===== config.mk =====
export PLATFORM = ihp-sg13g2
export DESIGN_NAME = tdm_receive_multi
export DESIGN_NICKNAME = d
export VERILOG_FILES = /design/src/rtl/tdm_receive_multi.sv
export SDC_FILE = /design/constraint.sdc
export NUM_CORES = 1
export LEC_CHECK = 0
export ABC_AREA = 1
export BUFFER_PORTS_ARGS = -buffer_cell sg13g2_buf_2
export CAP_MARGIN = 25
export CELL_PAD_IN_SITES_DETAIL_PLACEMENT = 1
export CELL_PAD_IN_SITES_GLOBAL_PLACEMENT = 1
export CORE_UTILIZATION = 47
export DETAILED_ROUTE_END_ITERATION = 12
export PLACE_DENSITY = 0.82
export RECOVER_POWER = 25
export SLEW_MARGIN = 10
export SYNTH_ARGS = -nofsm -noshare
export SYNTH_HDL_FRONTEND = slang
export SYNTH_SLANG_ARGS = --single-unit

===== constraint.sdc =====
create_clock -name sck -period 1.35 [get_ports sck]
set_input_delay 0 -clock sck [delete_from_list [all_inputs] [get_ports sck]]
set_output_delay 0 -clock sck [all_outputs]
set_load 0.05 [all_outputs]

===== src/rtl/tdm_receive_multi.sv =====
// TDM deserialiser: captures SLOTS x BIT_WIDTH samples per frame and publishes them as one word with a valid pulse.
// Publishes on the posedge that samples the last sample bit of the last slot; no back-pressure, the word holds until the next publish.
module tdm_receive_multi #(
    parameter int BIT_WIDTH  = 24,
    parameter int SLOT_WIDTH = 32,
    parameter int SLOTS      = 8,
    parameter int WS_DELAY   = 1
) (
    input  logic                                          sck,
    input  logic                                          rst_n_in,
    input  logic                                          ws,
    input  logic                                          sd,
    output logic [SLOTS*BIT_WIDTH-1:0]                    audio_out,
    output logic                                          audio_valid_out,
    output logic [((SLOTS > 1) ? $clog2(SLOTS) : 1)-1:0]  slot_out,
    output logic                                          locked_out,
    output logic                                          frame_err_out
);
    localparam int SLW = (SLOTS > 1) ? $clog2(SLOTS) : 1;
    localparam int BCW = (SLOT_WIDTH > 1) ? $clog2(SLOT_WIDTH) : 1;
    localparam int AW  = SLOTS * BIT_WIDTH;
    localparam logic [BCW-1:0] BIT_LAST  = BCW'(SLOT_WIDTH - 1);
    localparam logic [BCW-1:0] SMP_LAST  = BCW'(BIT_WIDTH - 1);
    localparam logic [SLW-1:0] SLOT_LAST = SLW'(SLOTS - 1);

    typedef enum logic {IDLE, RUN} state_t;

    state_t         state_q, state_d;
    logic           ws_q;
    logic [BCW-1:0] bit_q, bit_d, eff_bit;
    logic [SLW-1:0] slot_q, slot_d, eff_slot;
    logic [AW-1:0]  work_q, work_d;
    logic           ws_rise, run, exp_cyc, unexp, missing, sync_ok, restart;
    logic           cap, clr_first, clr_after, publish, sync_err;

    always_comb begin
        ws_rise   = ws & ~ws_q;
        run       = (state_q == RUN);
        if (WS_DELAY != 0) begin
            exp_cyc = (bit_q == BIT_LAST) && (slot_q == SLOT_LAST);
        end else begin
            exp_cyc = (bit_q == '0) && (slot_q == '0);
        end
        unexp     = run && ws_rise && !exp_cyc;
        missing   = run && !ws_rise && exp_cyc;
        sync_ok   = run && ws_rise && exp_cyc;
        restart   = ws_rise && (!run || !exp_cyc);
        sync_err  = unexp || missing;
        eff_bit   = bit_q;
        eff_slot  = slot_q;
        // With zero-delay sync the rise cycle itself is pos 0 of the new frame.
        if (WS_DELAY != 0) begin
            cap       = run && !unexp;
            clr_first = 1'b0;
            clr_after = restart || sync_ok;
        end else begin
            cap       = restart || (run && !sync_err);
            clr_first = restart || sync_ok;
            clr_after = 1'b0;
            if (restart) begin
                eff_bit  = '0;
                eff_slot = '0;
            end
        end

        work_d = clr_first ? '0 : work_q;
        if (cap && (eff_bit <= SMP_LAST)) begin
            for (int k = 0; k < SLOTS; k++) begin
                if (eff_slot == SLW'(k)) begin
                    work_d[k*BIT_WIDTH +: BIT_WIDTH] =
                        (work_d[k*BIT_WIDTH +: BIT_WIDTH] << 1) | BIT_WIDTH'(sd);
                end
            end
        end
        publish = cap && (eff_bit == SMP_LAST) && (eff_slot == SLOT_LAST);

        bit_d  = '0;
        slot_d = '0;
        if (cap && !missing) begin
            if (eff_bit == BIT_LAST) begin
                slot_d = (eff_slot == SLOT_LAST) ? '0 : eff_slot + SLW'(1);
            end else begin
                bit_d  = eff_bit + BCW'(1);
                slot_d = eff_slot;
            end
        end

        state_d = state_q;
        if (!run && ws_rise) begin
            state_d = RUN;
        end else if (missing) begin
            state_d = IDLE;
        end
    end

    always_ff @(posedge sck or negedge rst_n_in) begin
        if (!rst_n_in) begin
            state_q         <= IDLE;
            ws_q            <= 1'b0;
            bit_q           <= '0;
            slot_q          <= '0;
            work_q          <= '0;
            audio_out       <= '0;
            audio_valid_out <= 1'b0;
            locked_out      <= 1'b0;
            frame_err_out   <= 1'b0;
        end else begin
            state_q         <= state_d;
            ws_q            <= ws;
            bit_q           <= bit_d;
            slot_q          <= slot_d;
            work_q          <= clr_after ? '0 : work_d;
            audio_valid_out <= publish;
            frame_err_out   <= sync_err;
            if (publish) begin
                audio_out <= work_d;
            end
            if (sync_err) begin
                locked_out <= 1'b0;
            end else if (publish) begin
                locked_out <= 1'b1;
            end
        end
    end

    assign slot_out = run ? slot_q : '0;

endmodule


==> run metrics, run 1 <==
ratio of cells with drive above 1 in the final layout=28.77%; post-synthesis compound-gate area fraction=5.432%; H-tree depth=3; Final setup viols=0; ant diodes=0; Avg Inst Size Synth=17.11 um^2; Tapcells=0; CP Data Arrival Time=between 1.5 and 2 ns; drt initial violations=741; fin crit share=97.37%; CTS Buffer Depth=3; vias in the first global route=roughly 16,000; overall routing resource usage=9.915%; Layout Skew=0.01010 ns; Layout Utilization=58.70%; # rows=69; Initial DRT Pass Iterations=5; fin nets=around 2,500; WL/cell=29.06 um; Die Y=299.7 um; Slew Limit Headroom=a little under nine tenths; initial antenna violation count=0; IO Pins=between 200 and 250; GPL Wtd Cong=0.5025; number of port buffers=201; maximum number of pins on one net before global-route repair=9; CTS buffer count=59; mux share of post-synthesis cell area=0%; Register-to-Register Path Depth=12; fillers=4,423; first-pass GRT wire length=108,000 um; DRC Markers=0; die footprint=approximately 0.09 mm^2; die width=299.7 um; Routed Antenna Nets=0; Worst setup EP type=flip-flop; drt via density=6.004; Synth Cell Area=between 0.03 and 0.04 mm^2; worst hold slack=0.1498 ns; Core Footprint=0.06886 mm^2; Post-Place Setup Slack=-0.1479 ns; WS Path Type=flip-flop to flip-flop; wl on Metal2=41,210 um; final count of pins violating max slew=0; Syn Inst Count=1,925; maximum fanout along the worst path=8; CTS tree=built; sequential area share after synthesis=59.05%; Setup crit start kind=flip-flop; RSZ-0062 raised after global routing=true; Routed WL=around 71,000 um; post-layout min period=1.314 ns; Metal4 wire len=991 um; largest family of logic cells by synthesized area=simple AND/OR/NAND/NOR gates; root buffer cell=buf_8; dpl hpwl=51,710 um; Syn. warnings=1; status=finished clean; Min-Delay Path Class=primary input to asynchronous set/reset pin; worst setup margin=around 0.036 ns; count of cell types in the netlist=21; Worst EP required=1.58 ns; Metal3 WL=29,190 um; CTS sink cnt=roughly 400; grt ovf=0; Clock transition at path regs=0.03 ns; max-fanout violation count=0; Synth Register Bits=397; area delta synth->final=22.73%; XOR/XNOR share of the synthesized area=0%; net count after synthesis=1,929; Worst VDD drop=0.01436 V; P_leak=1812 nW; PD cells=656.1 mW/mm^2; max layer used=Metal5; latest clock arrival within the worst-skew pair=0.35 ns; Fmax=760.8 MHz; worst slew pin tran=~0.36 ns; total number of vias=14,752; Initial Util=47.83%; total of max-cap violations=0; count of final hold-check violations=0; simple-gate area share of the yosys netlist=28.70%
## Yosys cell counts (all sizes together)
cell,instances,share of area [%]
dfrbpq,397,59
nand3,172,4.7
nor2b,4,0.12
o21ai,13,0.36
a22oi,1,0.033
nand2b,1,0.028
buf,124,6.4
nor3,6,0.17
nand2,945,22
and2,24,0.66
a21oi,183,5.0
inv,26,0.43
nor2,28,0.68
nor4,1,0.033
## registers in the layout, indices dropped and copies added, names as in the netlist
signal and flops:
eff_slot 3, audio_valid_out 1, ws_q 1, audio_out 192, locked_out 1, frame_err_out 1, work_q 192, run 1
bit_q 5
## cell type report
cell class	instances	area [um^2]	area share [%]
multi-input cells	1378	11760	29.09
inverters	26	145.2	0.3591
flip-flops and latches	397	19460	48.14
repair buffers	590	6281	15.54
clock buffers	66	2776	6.868
## logic make-up (layout without fill, tap and decap cells)
logic type | Yosys count | count (layout)
AOI/OAI and AO/OA | 197 | 197
buffers and inverters | 150 | 682
DFF | 397 | 397
and+or+nand+nor | 1181 | 1181
## critical path, cell delays in order, from the launching register on
cell	delay, ns
dfrbpq_2	0.19
nand3_1	0.08
buf_4	0.10
nor2_2	0.08
nand2_2	0.08
nand2_2	0.06
nand2_1	0.06
nor2b_2	0.10
buf_8	0.14
buf_8	0.09
buf_2	0.11
nand2_2	0.06
nand2_1	0.04
## where the power goes
part	switching [mW]	internal, mW	total, mW
Combinational	0.347	0.146	0.493
Clock	3.50	6.52	10.0
Sequential	0.0221	16.0	16.0
Total	3.87	22.7	26.5
## layout by cell type (no fill, tap or decap)
master         count
and2_1            24
o21ai_1           13
buf_16            63
nand2b_1           1
nor3_2             1
nor3_1             5
dfrbpq_1         392
nor2_2             7
dlygate4sd3_1      2
a21oi_2            6
nor2b_2            1
nor2b_1            3
dfrbpq_2           5
inv_2              2
buf_4             25
buf_2            260
nor4_1             1
buf_1            231
nand3_1          172
inv_1             24
nand2_1          683
a22oi_1            1
nand2_2          262
a21oi_1          177
nor2_1            21
buf_8             75
## layer usage
| layer | global-route usage [%] | vias up |
|---|---|---|
| Metal5 | 0 | - |
| Metal4 | 0.08541 | 2 |
| Metal2 | 25.54 | 7037 |
| Metal3 | 15.06 | 153 |
| Metal1 | - | 7560 |
## final timing paths
path,startpoint,endpoint,slack (ns)
max reg2reg,bit_q[0]$_DFF_PN0_,audio_out[67]$_DFFE_PN0P_,0.04
max,bit_q[0]$_DFF_PN0_,audio_out[67]$_DFFE_PN0P_,0.04
min,rst_n_in,audio_out[113]$_DFFE_PN0P_,0.15
max in group asynchronous,rst_n_in,audio_out[60]$_DFFE_PN0P_,0.27
min in group sck,ws,ws_q$_DFF_PN0_,0.17
min reg2reg,audio_out[83]$_DFFE_PN0P_,audio_out[83]$_DFFE_PN0P_,0.29
## stage by stage
step | setup TNS [ns] | cell area, um^2 | power [mW] | std cells
after global placement | -0.03819 | 36130 | 16.60 | 2351
after floorplan | 0 | 32930 | 16.29 | 1925
after CTS | 0 | 39170 | 26.59 | 2430
after global routing | -3.530 | 40420 | 27.08 | 2457
after detailed placement | -3.828 | 36150 | 16.62 | 2354
final | 0 | 40420 | 26.52 | 2457
## what timing repair did
action | CTS | global route
gates resized for setup | 30 | 241
endpoints found under the setup margin | 159 | 230
pin swaps | 9 | 46
hold endpoints to repair | 4 | 0
setup buffers | 9 | 29
hold buffers | 2 | 0
Power figures use the tool's default switching activity.
==> run 2, diff against run 1 <==
Settings changed: PLACE_DENSITY 0.82 to 0.88, SKIP_LAST_GASP from default to 1.
==> run 2 against run 1 <==
Largest cell class unchanged. Worst hold slack got worse by 0.13 ns. Final cell count fell by 0.33%. Count of clock-buffer cells in the layout did not move. Clock power barely moved. Register-to-register slack got worse by 0.06 ns. Via count rose by 3.0%. Sequential share of layout area rose by 0.27 points. The run now ends with setup timing unresolved. Routed wire length rose by 7.0%. Non-clock buffer count fell by 8.
==> run metrics, run 2 (same netlist as run 1, synthesis figures left out) <==
area delta synth->final=22.05%; total of max-cap violations=0; Fmax=728.9 MHz; latest clock arrival within the worst-skew pair=about 0.35 ns; CTS buffer count=slightly below 60; Hold Path End=work_q[72]$_DFF_PN0_; Die Y=299.7 um; initial antenna violation count=0; commonest non-fill, non-tap cell in the layout=nand2_1; GPL Wtd Cong=just over 0.5; CP Data Arrival Time=1.60 ns; drt via density=between 6 and 7; vias in the first global route=15,790; IO Pins=202; P_leak=1823 nW; fin nets=2,448; # rows=69; biggest regs=audio_out x192, work_q x192, bit_q x5; ratio of cells with drive above 1 in the final layout=between 20% and 30%; die width=about 300 um; Critical Path Most Common Cell=nand2_1; maximum fanout along the worst path=8; fin area=0.04019 mm^2; Layout Skew=0.008127 ns; maximum number of pins on one net before global-route repair=9; WL/cell=~31 um; total number of vias=15,190; cell breakdown of the critical path=inv_2 -> nand2_2 -> nand3_1 -> buf_1 -> nor2_2 -> buf_8 -> buf_2 -> buf_4 -> nand3_1 -> nand2_1 -> nand2_1 -> nand2_1; Register-to-Register Setup Slack=-0.02 ns; Worst setup EP type=flip-flop; Post-Place Cells=roughly 2,300; fin crit share=101.6%; Reg-to-Reg End=audio_out[6]$_DFFE_PN0P_; ant diodes=0; Setup crit start kind=flip-flop; DRC Markers=0; CTS Buffer Depth=3; Setup TNS=-0.03347 ns; die footprint=about 0.090 mm^2; overall routing resource usage=10.23%; Clock transition at path regs=0.03 ns; most frequent cells in the layout=nand2_1, dfrbpq_1, buf_2; drt initial violations=893; hold path start=sd; CTS tree=built; FF-to-FF Start=ws_q$_DFF_PN0_; Initial DRT Pass Iterations=5; WS Path Type=flip-flop to flip-flop; first-pass GRT wire length=between 100,000 and 150,000 um; dpl hpwl=51,620 um; max-fanout violation count=0; Tapcells=0; H-tree depth=3; final count of pins violating max slew=0; RSZ-0062 raised after global routing=true; worst slew pin tran=0.3642 ns; Slew Limit Headroom=between 80 and 90%; placed inst area=0.03589 mm^2; Non-Filler Instances=2,449; failing checks=setup timing; CTS sink cnt=397; fillers=between 4,000 and 5,000; count of final hold-check violations=0; grt ovf=0; Initial Util=between 40% and 50%; Worst EP required=1.57 ns; Post-Place Setup Slack=-0.1317 ns; Routed WL=~76,000 um; Worst VDD drop=between 0.01 and 0.015 V; slowest CP cell=dfrbpq_1; WHS Path Cells=3; Largest stage delay, worst path=0.18 ns; post-layout min period=between 1 and 1.5 ns; worst hold slack=0.02061 ns; Routed Antenna Nets=0; CP delay by family, top=simple AND/OR/NAND/NOR gates; PD cells=660.6 mW/mm^2; worst setup margin=-0.02198 ns; Final setup viols=3; Register-to-Register Path Depth=12; Core Footprint=slightly below 0.07 mm^2; Min-Delay Path Class=primary input to flip-flop; Layout Utilization=roughly 60%; status=finished, violations left; root buffer cell=buf_8; WP buf/inv=5; Design Power=around 27 mW; number of port buffers=201
## run 2: changes by cell type in the layout (fill, tap and decap cells not counted), sizes merged
cell	change
buf	-7
dlygate4sd3	-1
## run 2: worst min-delay path, delay by kind of cell
family | cells | cell delay, ns
and+or+nand+nor | 1 | 0.09
buffers and inverters | 1 | 0.16
AOI/OAI and AO/OA | 1 | 0.06
## run 2: metal layers
layer / wire (um) / part of all wire [%] / GRT usage [%]
Metal3: 29250 / 38 / 14.53
Metal4: 1967 / 2.6 / 0.06168
Metal2: 45170 / 59 / 27.66
Metal5: 14 / 0.018 / 0
## run 2: how the worst max path moves through the flow
stage	end	slack (ns)	from	depth (start not counted)
2_1_floorplan	audio_out[120]$_DFFE_PN0P_	0.19	eff_slot[0]$_DFFE_PN0P_	11
3_5_place_dp	audio_out[136]$_DFFE_PN0P_	-0.13	bit_q[4]$_DFF_PN0_	12
4_1_cts	audio_out[128]$_DFFE_PN0P_	-0.007	bit_q[2]$_DFF_PN0_	9
5_1_grt	audio_out[6]$_DFFE_PN0P_	-0.10	ws_q$_DFF_PN0_	12
6_report	audio_out[6]$_DFFE_PN0P_	-0.02	ws_q$_DFF_PN0_	12
3_3_place_gp	audio_out[27]$_DFFE_PN0P_	0.04	eff_slot[0]$_DFFE_PN0P_	9
## run 2: timing repair
| item | 4_1_cts | 5_1_grt |
|---|---|---|
| endpoints found under the setup margin | 142 | 224 |
| hold buffers | 1 | 0 |
| resized for setup | 30 | 173 |
| setup buffers | 21 | 47 |
| endpoints found under the hold margin | 1 | 0 |
| pin swaps | 6 | 33 |
## run 2: final cells by class
cell class	count	area (um^2)	share of cell area, %
clock buffers	66	2776	6.907
inverters	26	145.2	0.3611
multi-input cells	1378	11520	28.66
flip-flops and latches	397	19460	48.41
repair buffers	582	6296	15.66
## run 2: where the power goes
group	internal (mW)	switching [mW]	total (mW)
registers	16.0	0.0237	16.0
logic	0.141	0.364	0.506
clock network	6.52	3.52	10.0
==> run 3, diff against run 2 <==
Settings changed: CORE_MARGIN from default to 24, SKIP_CTS_REPAIR_TIMING from default to 1.
==> run 3 against run 2 <==
The run still ends with setup timing unresolved. Register-to-register slack lost 0.04 ns. Cell area grew 3.8%. Global-route usage shrank 0.69 points. Combinational power grew 15%. Setup slack lost 0.039 ns. Worst hold slack gained 0.17 ns. Power grew 0.58%. Fmax shrank 2.7%. Final cell count is essentially flat. Via count grew 3.3%. Critical path type unchanged. Largest cell class unchanged.
==> run metrics, run 3 (same netlist as run 1, synthesis figures left out) <==
status=finished, violations left; failing checks=setup timing; grt ovf=0; first-pass GRT wire length=around 110,000 um; fin nets=~2,400; Core Footprint=0.06898 mm^2; root buffer cell=buf_8; Slew Limit Headroom=88.65%; Largest stage delay, worst path=~0.18 ns; Clock transition at path regs=0.03 ns; switch share=between 10 and 15%; most frequent cells in the layout=nand2_1, dfrbpq_1, nand2_2; Setup crit start kind=flip-flop; Metal4 wire len=2754 um; die width=312.7 um; slowest CP cell=dfrbpq_1; wl on Metal2=48,760 um; Die Y=312.7 um; initial antenna violation count=0; overall routing resource usage=9.546%; dpl hpwl=53,190 um; Min-Delay Path Class=primary input to flip-flop; CTS Buffer Depth=3; drt initial violations=911; ant diodes=0; Non-Filler Instances=around 2,500; worst slew pin tran=0.2846 ns; latest clock arrival within the worst-skew pair=0.36 ns; max-fanout violation count=0; ratio of cells with drive above 1 in the final layout=between 30% and 40%; Initial Util=47.74%; die footprint=0.09779 mm^2; PD cells=640.3 mW/mm^2; Sw Pwr=4.006 mW; cell breakdown of the critical path=inv_2 -> nand2_2 -> nand3_1 -> buf_2 -> nor2_2 -> buf_8 -> nand2_2 -> buf_1 -> nand2_1 -> nand2_1 -> nand2_2 -> nand2_1; CTS buffer count=59; Initial DRT Pass Iterations=5; combinational share of power=2.2%; final count of pins violating max slew=0; commonest non-fill, non-tap cell in the layout=nand2_1; area delta synth->final=26.66%; biggest regs=audio_out x192, work_q x192, bit_q x5; CTS tree=built; total number of vias=roughly 16,000; number of port buffers=201; CP Data Arrival Time=around 1.6 ns; sequential power share=about three fifths; Worst VDD drop=0.02866 V; maximum fanout along the worst path=7; H-tree depth=3; fin crit share=104.5%; Layout Skew=0.01150 ns; Tapcells=0; Routed WL=83,900 um; Final setup viols=40; Fmax=between 700 and 800 MHz; worst setup margin=-0.06075 ns; WS Path Type=flip-flop to flip-flop; total of max-cap violations=0; count of final hold-check violations=0; drt via density=between 6 and 7; # rows=69; Post-Place Setup Slack=-0.07712 ns; GPL Wtd Cong=0.5388; WL/cell=34.25 um; post-layout min period=1.411 ns; maximum number of pins on one net before global-route repair=9; CP delay by family, top=simple AND/OR/NAND/NOR gates; Worst EP required=between 1.5 and 2 ns; Internal=22.70 mW; IO Pins=202; Routed Antenna Nets=0; DRC Markers=0; Post-Place Cells=2,302; Worst setup EP type=flip-flop; clock power share=37.9%; CTS sink cnt=397; WP buf/inv=4; Metal3 WL=32,360 um; fillers=roughly 4,300; vias in the first global route=around 16,000; P_leak=1787 nW; RSZ-0062 raised after global routing=true; Setup TNS=-0.5700 ns
==> run 3: cell count changes in the layout (fill, tap and decap cells not counted), sizes merged <==
cell | before | now
dlygate4sd3 | 1 | 2
==> run 3: path summary, 6_finish.rpt <==
path	start	endpoint	slack [ns]	depth (start not counted)
setup reg to reg	ws_q$_DFF_PN0_	audio_out[135]$_DFFE_PN0P_	-0.06	12
max in group asynchronous	rst_n_in	work_q[114]$_DFF_PN0_	0.38	5
hold / removal	ws	ws_q$_DFF_PN0_	0.19	2
setup / recovery	ws_q$_DFF_PN0_	audio_out[135]$_DFFE_PN0P_	-0.06	12
hold reg to reg	audio_out[154]$_DFFE_PN0P_	audio_out[154]$_DFFE_PN0P_	0.29	2
min in group asynchronous	rst_n_in	audio_out[10]$_DFFE_PN0P_	0.22	2
==> run 3: power groups by stage <==
stage	Combinational, mW	Clock (mW)	Sequential [mW]
after floorplan	0.154	0	16.1
after global placement	0.441	0	16.1
after detailed placement	0.464	0	16.1
after CTS	0.470	10.1	16.0
after global routing	0.630	10.6	16.0
final	0.584	10.1	16.0
==> run 3: stage by stage <==
stage	instance area (um^2)	util, %	hold WS [ns]	power (mW)
CTS	38390	55.65	-0.2865	26.56
global route	41710	60.47	0.1633	27.22
detailed placement	35610	51.62	0.1077	16.60
floorplan	32930	-	0.03223	16.29
finish	41710	60.47	0.1911	26.71
global placement	35600	51.61	0.1094	16.57
==> run 3: worst reg2reg max path, delay by kind of cell, from the launching register on <==
kind	cells	stage delay [ns]
simple gates	8	0.72
flops	1	0.18
buf+inv	4	0.39
==> run 3: final cells by class <==
cell class	count	area [um^2]	share of cell area, %
Multi-Input combinational cell	1378	12250	29.38
Inverter	26	143.3	0.3436
Sequential cell	397	19450	46.64
Timing Repair Buffer	583	7085	16.99
Clock buffer	66	2776	6.655
==> run 3: per-layer routing <==
layer / track usage (%) / part of all wire [%]
Metal2: 25.21 / 58
Metal5: 0 / 0.032
Metal3: 14.01 / 39
Metal4: 0.1215 / 3.3
